**src/rtl/demux_sink_2ch.sv**
```systemverilog
// ============================================================================
// demux_sink_2ch
// ----------------------------------------------------------------------------
// Downstream consumer of the 2-line demultiplexer. A load strobe captures the
// selected demux output into one of two per-channel FIFOs. Both FIFOs are
// drained onto one valid/ready stream with round-robin arbitration, which
// decouples bus write timing from consumer back-pressure.
//
// Parameters
//   WIDTH      data width of each channel and of the output stream
//   DEPTH      entries per channel FIFO (power of 2, >= 2)
//
// Ports
//   clk        system clock, all state updates on the rising edge
//   clr        asynchronous active-high reset
//   in0, in1   demux outputs 0 and 1
//   sel        demux select: 0 = channel 0, 1 = channel 1
//   load       write strobe; channel sel captures its input at the edge
//   full0/1    channel FIFO holds DEPTH entries
//   ovf        sticky overflow flag (a push into a full channel was dropped)
//   out_data   head entry of the granted channel (0 when nothing is stored)
//   out_ch     channel that out_data belongs to
//   out_valid  at least one channel is non-empty
//   out_ready  consumer accepts the word when high together with out_valid
// ============================================================================
module demux_sink_2ch #(
    parameter int WIDTH = 8,
    parameter int DEPTH = 2
) (
    input  logic             clk,
    input  logic             clr,
    input  logic [WIDTH-1:0] in0,
    input  logic [WIDTH-1:0] in1,
    input  logic             sel,
    input  logic             load,
    output logic             full0,
    output logic             full1,
    output logic             ovf,
    output logic [WIDTH-1:0] out_data,
    output logic             out_ch,
    output logic             out_valid,
    input  logic             out_ready
);

    // Pointer width indexes DEPTH entries exactly, so increments wrap
    // modulo DEPTH for free. Counts need one extra bit to represent DEPTH.
    localparam int PW = $clog2(DEPTH);
    localparam int CW = $clog2(DEPTH) + 1;

    localparam logic [CW-1:0]    CNT_ZERO  = CW'(0);
    localparam logic [CW-1:0]    CNT_ONE   = CW'(1);
    localparam logic [CW-1:0]    CNT_FULL  = CW'(DEPTH);
    localparam logic [PW-1:0]    PTR_ZERO  = PW'(0);
    localparam logic [PW-1:0]    PTR_ONE   = PW'(1);
    localparam logic [WIDTH-1:0] DATA_ZERO = WIDTH'(0);

    // ------------------------------------------------------------------------
    // State
    // ------------------------------------------------------------------------
    logic [WIDTH-1:0] mem_q  [2][DEPTH];
    logic [CW-1:0]    cnt_q  [2];
    logic [CW-1:0]    cnt_d  [2];
    logic [PW-1:0]    wptr_q [2];
    logic [PW-1:0]    wptr_d [2];
    logic [PW-1:0]    rptr_q [2];
    logic [PW-1:0]    rptr_d [2];
    logic             rr_q;
    logic             rr_d;
    logic             ovf_q;
    logic             ovf_d;

    // ------------------------------------------------------------------------
    // Per-channel status and handshake decode (bit index = channel)
    // ------------------------------------------------------------------------
    logic [1:0]       nonempty_s;
    logic [1:0]       full_s;
    logic [1:0]       push_s;
    logic [1:0]       pop_s;
    logic [1:0]       accept_s;
    logic [1:0]       drop_s;
    logic             grant_s;
    logic             valid_s;
    logic             pop_any_s;
    logic [WIDTH-1:0] wdata_s;

    // Empty/full status straight from the registered counts.
    always_comb begin
        nonempty_s = 2'b00;
        full_s     = 2'b00;
        for (int c = 0; c < 2; c++) begin
            nonempty_s[c] = (cnt_q[c] != CNT_ZERO);
            full_s[c]     = (cnt_q[c] == CNT_FULL);
        end
    end

    // Round-robin grant: a lone non-empty channel always wins; when both hold
    // data the channel opposite to the last one served wins.
    always_comb begin
        grant_s = 1'b0;
        case (nonempty_s)
            2'b01:   grant_s = 1'b0;
            2'b10:   grant_s = 1'b1;
            2'b11:   grant_s = ~rr_q;
            default: grant_s = 1'b0;
        endcase
    end

    // Handshake, push decode and overflow detection.
    always_comb begin
        valid_s   = |nonempty_s;
        pop_any_s = valid_s & out_ready;
        pop_s     = {pop_any_s & grant_s, pop_any_s & ~grant_s};
        push_s    = {load & sel, load & ~sel};
        wdata_s   = sel ? in1 : in0;
        // A push into a full channel still fits when that channel's head
        // leaves in the same cycle: the freed slot is the one written.
        accept_s  = push_s & (~full_s | pop_s);
        drop_s    = push_s & full_s & ~pop_s;
    end

    // Next-state for counts, pointers, arbitration memory and overflow.
    always_comb begin
        for (int c = 0; c < 2; c++) begin
            case ({accept_s[c], pop_s[c]})
                2'b10:   cnt_d[c] = cnt_q[c] + CNT_ONE;
                2'b01:   cnt_d[c] = cnt_q[c] - CNT_ONE;
                default: cnt_d[c] = cnt_q[c];
            endcase
            if (accept_s[c]) begin
                wptr_d[c] = wptr_q[c] + PTR_ONE;
            end else begin
                wptr_d[c] = wptr_q[c];
            end
            if (pop_s[c]) begin
                rptr_d[c] = rptr_q[c] + PTR_ONE;
            end else begin
                rptr_d[c] = rptr_q[c];
            end
        end
        if (pop_any_s) begin
            rr_d = grant_s;
        end else begin
            rr_d = rr_q;
        end
        ovf_d = ovf_q | (|drop_s);
    end

    // Control state register; clr discards everything immediately.
    always_ff @(posedge clk or posedge clr) begin
        if (clr) begin
            for (int c = 0; c < 2; c++) begin
                cnt_q[c]  <= CNT_ZERO;
                wptr_q[c] <= PTR_ZERO;
                rptr_q[c] <= PTR_ZERO;
            end
            rr_q  <= 1'b1;
            ovf_q <= 1'b0;
        end else begin
            for (int c = 0; c < 2; c++) begin
                cnt_q[c]  <= cnt_d[c];
                wptr_q[c] <= wptr_d[c];
                rptr_q[c] <= rptr_d[c];
            end
            rr_q  <= rr_d;
            ovf_q <= ovf_d;
        end
    end

    // FIFO storage; cleared on clr so no stale word can ever be observed.
    always_ff @(posedge clk or posedge clr) begin
        if (clr) begin
            for (int c = 0; c < 2; c++) begin
                for (int e = 0; e < DEPTH; e++) begin
                    mem_q[c][e] <= DATA_ZERO;
                end
            end
        end else begin
            for (int c = 0; c < 2; c++) begin
                if (accept_s[c]) begin
                    mem_q[c][wptr_q[c]] <= wdata_s;
                end else begin
                    mem_q[c][wptr_q[c]] <= mem_q[c][wptr_q[c]];
                end
            end
        end
    end

    // Output stream, driven only from stored state (no path from in0/in1).
    always_comb begin
        out_valid = valid_s;
        out_ch    = grant_s;
        if (valid_s) begin
            out_data = mem_q[grant_s][rptr_q[grant_s]];
        end else begin
            out_data = DATA_ZERO;
        end
        full0 = full_s[0];
        full1 = full_s[1];
        ovf   = ovf_q;
    end

endmodule
```
**config.mk**
```make
export PLATFORM = ihp-sg13g2
export DESIGN_NAME = demux_sink_2ch
export DESIGN_NICKNAME = d
export VERILOG_FILES = /design/src/rtl/demux_sink_2ch.sv
export SDC_FILE = /design/constraint.sdc
export NUM_CORES = 1
export LEC_CHECK = 0
export BUFFER_PORTS_ARGS = -buffer_cell sg13g2_buf_2
export CAP_MARGIN = 20
export CORE_UTILIZATION = 45
export CTS_CLUSTER_SIZE = 6
export DETAILED_ROUTE_END_ITERATION = 12
export GPL_ROUTABILITY_DRIVEN = 0
export PLACE_DENSITY_LB_ADDON = 0.05
export SYNTH_ARGS = -nofsm -noshare
export SYNTH_HDL_FRONTEND = slang
export SYNTH_SLANG_ARGS = --single-unit
```
**constraint.sdc**
```tcl
create_clock -name clk -period 2.8 [get_ports clk]
set_input_delay 0.56 -clock clk [delete_from_list [all_inputs] [get_ports clk]]
set_output_delay 0.56 -clock clk [all_outputs]
set_load 0.005 [all_outputs]
```
==> results.sh, run 1 <==
export IMPL_rows=24
export IMPL_h_tree_depth=3
export IMPL_area_growth_pct=11.2
export IMPL_synthTopCellsByCount="dfrbpq_1, mux2_1, nor2_1"
export IMPL_crit_required_ps=2240
export IMPL_postCtsSetupRepairBufs=0
export IMPL_worst_pin_slew_ps=396
export IMPL_track_usage=0.0659
export IMPL_critPathKind="reg -> out"
export IMPL_place_area_um2=4240
export IMPL_ant_nets=0
export IMPL_initial_core_util=0.469
export IMPL_worstSetupStartpointType="flop"
export IMPL_min_period_ps=2040
export IMPL_yosysTopAreaCell="dfrbpq_1"
export IMPL_postCtsResizedCells=0
export IMPL_ys_seq_area_frac=0.519
export IMPL_dieHeight_um=129
export IMPL_n_antenna_cell=0
export IMPL_fin_area_um2=4410
export IMPL_fin_worst_skew_ps=4.83
export IMPL_syn_cell_area_um2=3960
export IMPL_final_nets=275
export IMPL_die_area_um2=16600
export IMPL_yosysWarnings=1
export IMPL_cts_root_buf="buf_4"
export IMPL_worst_slack_ps=758
export IMPL_vias=1672
export IMPL_totalPowerFinal_mw=2.53
export IMPL_nWellTaps=0
export IMPL_grt_pass1_vias=1743
export IMPL_finalSetupViolCount=0
export IMPL_core_area_um2=8450
export IMPL_insertion_delay_ps=230
export IMPL_status="finished, final reports clean"
export IMPL_via_per_inst=6.48
export IMPL_antenna_found_initial=0
export IMPL_place_ws_ps=1040
export IMPL_synth_top_area_frac=0.519
export IMPL_ir_drop_v=0.00326
export IMPL_hpwlAfterDp_um=5830
export IMPL_rsz0062_at_grt="false"
export IMPL_finalHoldViolations=0
export IMPL_portBuffers=33
export IMPL_p_per_area_nw_per_um2=573
export IMPL_relSlewSlack=0.842
export IMPL_cap_viol_max_count=0
export IMPL_synth_cell_types=28
export IMPL_grt_pass1_wl_um=11600
export IMPL_cts_buffers=9
export IMPL_drive_gt1_frac=0.182
export IMPL_clkTransAtPathRegs_ps=50
export IMPL_grt_overflow_total=0
export IMPL_drt_iter0_drc=124
export IMPL_synthTopCellsByArea="dfrbpq_1, mux2_1, nor2_1"
export IMPL_grt_max_degree=9
export IMPL_cp_end_kind="output port"
export IMPL_syn_nets=228
export IMPL_worstHoldPathType="reg -> reg"
export IMPL_fin_crit_sh=0.729
export IMPL_fillers=483
export IMPL_yosysMostFrequentCell="dfrbpq_1"
export IMPL_tns_ps=0
export IMPL_clock_sinks=42
export IMPL_wl_per_cell_um=29.0
export IMPL_drc=0
export IMPL_ctsHoldBuffers=0
export IMPL_cts_tree="built"
export IMPL_clock_path_buffers=2
export IMPL_drv_fanout=0
export IMPL_leakage_nw=276
export IMPL_ys_ff_latch=42
export IMPL_seqCellArea_um2=2060
export IMPL_syn_avg_cell_area_um2=19.1
export IMPL_drt_wl_total_um=7480
export IMPL_whs_ps=294
export IMPL_drtPass1Iterations=4
export IMPL_path_max_fanout=8
export IMPL_fmax_ghz=0.490
export IMPL_io_pins=34
export IMPL_die_w_um=129
export IMPL_synth_ff_type="dfrbpq_1"
export IMPL_netlist_instances=207
export IMPL_maxSlewViolCount=0
export IMPL_multi_input_area_um2=1750
export IMPL_arrival_ps=1480
## power breakdown
group	switching [mW]	internal (mW)	total, mW
clock network	0.146	0.125	0.271
registers	0.155	1.21	1.37
logic	0.411	0.473	0.884
## metal layers
metal,up-vias,global-route usage,routed length [µm]
Metal4,5,0.00115,209
Metal2,766,0.182,4210
Metal1,853,-,-
Metal3,48,0.0911,3050
Metal5,-,0,12
## cell type report
type	instances	area share
multi-input combinational	147	0.396
clock inverter	6	0.00741
sequential	42	0.467
inverter	7	0.00865
timing repair buffer	47	0.0910
clock buffer	9	0.0297
## worst paths after layout
path	slack [ps]	from	cells after the start	end
min	290	wptr_q[0]	1	wptr_q[0]
min in group asynchronous	700	clr	2	mem_q[12]
max reg2reg	1320	cnt_q[0]	5	mem_q[17]
max in group asynchronous	1620	clr	4	mem_q[7]
max	760	cnt_q[0]	6	out_data[0]
min reg2reg	290	wptr_q[0]	1	wptr_q[0]
## state kept, by name (all words and copies together), names as in the netlist
name,flops
cnt_q,4
wptr_q,2
ovf,1
rptr_q,2
mem_q,32
rr_q,1
## placed cells by master, fill, tap and decap left out
master,count
buf_4,9
nor3_2,1
o21ai_1,15
nor2_1,23
nand2b_2,1
a22oi_1,3
nand2b_1,11
xor2_1,2
xnor2_1,2
buf_2,33
inv_1,13
a21oi_2,3
nand3b_1,2
nor3_1,9
a21o_1,1
nor2b_1,2
nand3_1,5
or2_1,2
and3_1,1
nand2_1,5
and2_1,2
nor4_1,8
dfrbpq_1,42
mux2_1,41
nand4_1,1
a21oi_1,6
buf_1,14
or3_1,1
## stage by stage
stage / util / std cells
floorplan: - / 207
global placement: 0.502 / 243
detailed placement: 0.502 / 243
CTS: 0.521 / 258
global route: 0.521 / 258
finish: 0.521 / 258
## cells by family after synthesis
logic type	share of synthesized area
AND/OR/NAND/NOR	0.168
flip-flops	0.519
multiplexers	0.188
AO/OA/AOI/OAI	0.0705
buffers and inverters	0.0399
XOR/XNOR	0.0147
## critical path, cell delays in order (launching register included)
cell      delay [ps]
dfrbpq_1         210
buf_1            160
nor2_1           100
a22oi_1          310
nor3_1           100
nor4_1           240
buf_2            140
Power figures use the tool's default switching activity.
==> inputs of run 2 (changes only) <==
- clock period: 2.8 -> 2.1 ns (I/O delays scaled with it)
==> results.sh, run 2 (same netlist as run 1, synthesis figures left out) <==
export IMPL_area_growth_pct=11.8
export IMPL_grt_pass1_vias=1747
export IMPL_ant_nets=0
export IMPL_hpwlAfterDp_um=6040
export IMPL_wl_metal3_um=3020
export IMPL_grt_max_degree=9
export IMPL_cts_tree="built"
export IMPL_n_antenna_cell=0
export IMPL_finalSetupViolCount=0
export IMPL_ctsHoldBuffers=0
export IMPL_fillers=484
export IMPL_fin_worst_skew_ps=6.70
export IMPL_tns_ps=0
export IMPL_final_common_cell="dfrbpq_1"
export IMPL_seqCellArea_um2=2060
export IMPL_crit_buf_inv=2
export IMPL_postCtsSetupRepairBufs=0
export IMPL_path_cells="buf_1 -> nor2_1 -> a22oi_1 -> nor3_1 -> nor4_1 -> buf_2"
export IMPL_clkTransAtPathRegs_ps=50
export IMPL_drive_gt1_frac=0.184
export IMPL_portBuffers=33
export IMPL_cpMaxStageDelayCell="a22oi_1"
export IMPL_path_max_fanout=8
export IMPL_fin_crit_sh=0.892
export IMPL_cap_viol_max_count=0
export IMPL_clock_sinks=42
export IMPL_worst_pin_slew_ps=401
export IMPL_maxSlewViolCount=0
export IMPL_wl_metal4_um=116
export IMPL_vias=1657
export IMPL_status="finished, final reports clean"
export IMPL_dieHeight_um=129
export IMPL_critPathKind="reg -> out"
export IMPL_ir_drop_v=0.00446
export IMPL_drt_iter0_drc=112
export IMPL_rsz0062_at_grt="false"
export IMPL_fmax_ghz=0.534
export IMPL_postCtsResizedCells=0
export IMPL_drtPass1Iterations=4
export IMPL_insertion_delay_ps=230
export IMPL_rows=24
export IMPL_largest_reg_flops=32
export IMPL_cts_buffers=9
export IMPL_leakage_nw=274
export IMPL_track_usage=0.0671
export IMPL_crit_required_ps=1680
export IMPL_initial_core_util=0.469
export IMPL_drt_wl_total_um=7620
export IMPL_clock_path_buffers=2
export IMPL_nWellTaps=0
export IMPL_finalHoldViolations=0
export IMPL_die_w_um=129
export IMPL_final_nets=278
export IMPL_antenna_found_initial=0
export IMPL_drc=0
export IMPL_largest_register="mem_q"
export IMPL_core_area_um2=8450
export IMPL_multi_input_area_um2=1750
export IMPL_io_pins=34
export IMPL_wl_per_cell_um=29.2
export IMPL_h_tree_depth=3
export IMPL_worstSetupStartpointType="flop"
export IMPL_worstHoldPathType="reg -> reg"
export IMPL_grt_pass1_wl_um=11800
export IMPL_die_area_um2=16600
export IMPL_mostFrequentLayoutCells="dfrbpq_1, mux2_1, buf_2"
export IMPL_grt_overflow_total=0
export IMPL_slowest_delay_ps=310
export IMPL_totalPowerFinal_mw=3.38
export IMPL_cts_root_buf="buf_4"
export IMPL_wl_metal2_um=4480
export IMPL_relSlewSlack=0.840
export IMPL_arrival_ps=1450
export IMPL_crit_family="simple AND/OR/NAND/NOR gates"
export IMPL_cp_end_kind="output port"
export IMPL_drv_fanout=0
export IMPL_via_per_inst=6.35
export IMPL_min_period_ps=1870
export IMPL_largestRegisters="mem_q: 32 flops, cnt_q: 4 flops"
export IMPL_p_per_area_nw_per_um2=764
## run 2: cell count changes in the layout (fill, tap and decap cells not counted), sizes merged
cell / previous run / this run
buf: 56 / 59
## run 2: cell type report
cell class | instances | area share
Clock buffer | 9 | 0.0295
Sequential cell | 42 | 0.465
Multi-Input combinational cell | 147 | 0.394
Inverter | 7 | 0.00860
Timing Repair Buffer | 50 | 0.0959
Clock inverter | 6 | 0.00737
## run 2: final timing paths
kind	from	end	slack [ps]	cells after the start
worst max-delay path	cnt_q[1]	out_data[0]	230	6
worst min-delay path	wptr_q[0]	wptr_q[0]	290	1
worst max register to register	cnt_q[1]	mem_q[16]	610	5
worst min register to register	wptr_q[0]	wptr_q[0]	290	1
max in group asynchronous	clr	mem_q[6]	1020	4
min in group asynchronous	clr	mem_q[9]	570	2
## run 2: metal layers
metal / vias to the layer above / share of wire / GRT usage
Metal1: 866 / - / -
Metal2: 763 / 0.59 / 0.187
Metal3: 28 / 0.40 / 0.0928
Metal4: 0 / 0.015 / 0
Metal5: - / 0 / 0
## run 2: per-stage QoR
step	hold WS [ps]	instances	worst slack, ps	utilization	instance area [µm²]
floorplan	264	207	740	-	3960
global placement	280	243	463	0.502	4240
detailed placement	280	243	383	0.502	4240
CTS	295	258	125	0.521	4410
global route	316	261	99.9	0.524	4430
finish	294	261	228	0.524	4430
## run 2: where the power goes
part | switching, mW | internal (mW)
clock | 0.181 | 0.166
sequential | 0.210 | 1.62
combinational | 0.561 | 0.646
## run 2: worst reg2reg max path, stage delays in order, from the launching register on
cell and delay [ps]:
dfrbpq_1 180, buf_1 140, o21ai_1 280, a21oi_2 170, nor3_2 360, mux2_1 250
==> inputs of run 3 (changes only) <==
- CTS_BUF_LIST: unset -> sg13g2_buf_8
==> results.sh, run 3 (same netlist as run 1, synthesis figures left out) <==
export IMPL_postCtsSetupRepairBufs=0
export IMPL_rr_startpoint="cnt_q[1]"
export IMPL_path_max_fanout=8
export IMPL_fmax_ghz=0.523
export IMPL_fin_worst_skew_ps=2.88
export IMPL_vias=1647
export IMPL_relSlewSlack=0.843
export IMPL_final_common_cell="dfrbpq_1"
export IMPL_drv_fanout=0
export IMPL_cts_root_buf="buf_8"
export IMPL_largest_reg_flops=32
export IMPL_nWellTaps=0
export IMPL_final_nets=275
export IMPL_grt_overflow_total=0
export IMPL_cts_tree="built"
export IMPL_largest_register="mem_q"
export IMPL_status="finished, final reports clean"
export IMPL_finalSetupViolCount=0
export IMPL_grt_max_degree=9
export IMPL_ir_drop_v=0.00553
export IMPL_insertion_delay_ps=170
export IMPL_core_area_um2=8450
export IMPL_h_tree_depth=3
export IMPL_portBuffers=33
export IMPL_die_area_um2=16600
export IMPL_io_pins=34
export IMPL_whs_path_depth=1
export IMPL_via_per_inst=6.38
export IMPL_grt_pass1_wl_um=11800
export IMPL_r2r_cells=5
export IMPL_rows=24
export IMPL_drt_iter0_drc=89
export IMPL_min_period_ps=1910
export IMPL_leakage_nw=272
export IMPL_fin_crit_sh=0.911
export IMPL_ant_nets=0
export IMPL_critPathKind="reg -> out"
export IMPL_worstHoldPathType="reg -> reg"
export IMPL_final_util=0.531
export IMPL_arrival_ps=1490
export IMPL_wl_per_cell_um=29.5
export IMPL_area_growth_pct=13.3
export IMPL_postCtsResizedCells=0
export IMPL_clock_path_buffers=2
export IMPL_clock_sinks=42
export IMPL_drtPass1Iterations=4
export IMPL_largestRegisters="mem_q: 32 flops, cnt_q: 4 flops"
export IMPL_rsz0062_at_grt="false"
export IMPL_hpwlAfterDp_um=6040
export IMPL_r2r_end="mem_q[16]"
export IMPL_die_w_um=129
export IMPL_crit_required_ps=1680
export IMPL_worstSetupStartpointType="flop"
export IMPL_clkTransAtPathRegs_ps=30
export IMPL_r2r_slack_ps=620
export IMPL_p_per_area_nw_per_um2=792
export IMPL_finalHoldViolations=0
export IMPL_hp_start="wptr_q[0]"
export IMPL_ctsHoldBuffers=0
export IMPL_cp_end_kind="output port"
export IMPL_worst_pin_slew_ps=394
export IMPL_dieHeight_um=129
export IMPL_maxSlewViolCount=0
export IMPL_tns_ps=0
export IMPL_hold_end="wptr_q[0]"
export IMPL_initial_core_util=0.469
export IMPL_cap_viol_max_count=0
export IMPL_track_usage=0.0676
export IMPL_cts_buffers=9
export IMPL_grt_pass1_vias=1740
export IMPL_drive_gt1_frac=0.182
export IMPL_mostFrequentLayoutCells="dfrbpq_1, mux2_1, buf_2"
export IMPL_n_antenna_cell=0
export IMPL_drt_wl_total_um=7600
export IMPL_antenna_found_initial=0
export IMPL_drc=0
[run 3: metrics by stage]
step / cell area (µm²) / power, mW / worst slack [ps] / std cells / hold WS (ps)
after floorplan: 3960 / 2.62 / 740 / 207 / 264
after global placement: 4240 / 2.96 / 463 / 243 / 280
after detailed placement: 4240 / 3.03 / 383 / 243 / 280
after CTS: 4490 / 3.58 / 192 / 258 / 290
after global routing: 4490 / 3.76 / 59.4 / 258 / 311
final: 4490 / 3.55 / 187 / 258 / 288
[run 3: worst max-delay path: stages, from the launching register on]
cell	delay, ps
dfrbpq_1	250
nor2_1	90
o21ai_1	330
buf_1	220
mux2_1	190
nor4_1	130
buf_2	120
[run 3: where the power goes]
part,total [mW],switching [mW],internal [mW]
registers,1.83,0.210,1.62
clock network,0.533,0.209,0.323
logic,1.18,0.552,0.632
[run 3: final cells by class]
class                   count  area [µm²]
fillers                   479        3960
multi-input cells         147        1750
repair buffers             47         401
flip-flops and latches     42        2060
clock buffers               9         212
clock inverters             6        32.7
inverters                   7        38.1
[run 3: worst max path at each step]
stage	slack, ps	to	cells after the start	start
CTS	190	out_data[1]	6	cnt_q[3]
floorplan	740	cnt_q[0]	1	clr
global placement	460	out_data[5]	6	cnt_q[3]
finish	190	out_data[1]	6	cnt_q[3]
detailed placement	380	out_data[1]	6	cnt_q[3]
global route	60	out_data[5]	6	cnt_q[3]
[run 3: routing by layer]
| metal | wire (µm) | part of all wire | vias to the layer above | global-route usage |
|---|---|---|---|---|
| Metal1 | - | - | 861 | - |
| Metal2 | 4520 | 0.59 | 759 | 0.187 |
| Metal3 | 2970 | 0.39 | 27 | 0.0946 |
| Metal4 | 113 | 0.015 | 0 | 0 |
| Metal5 | 0 | 0 | - | 0 |
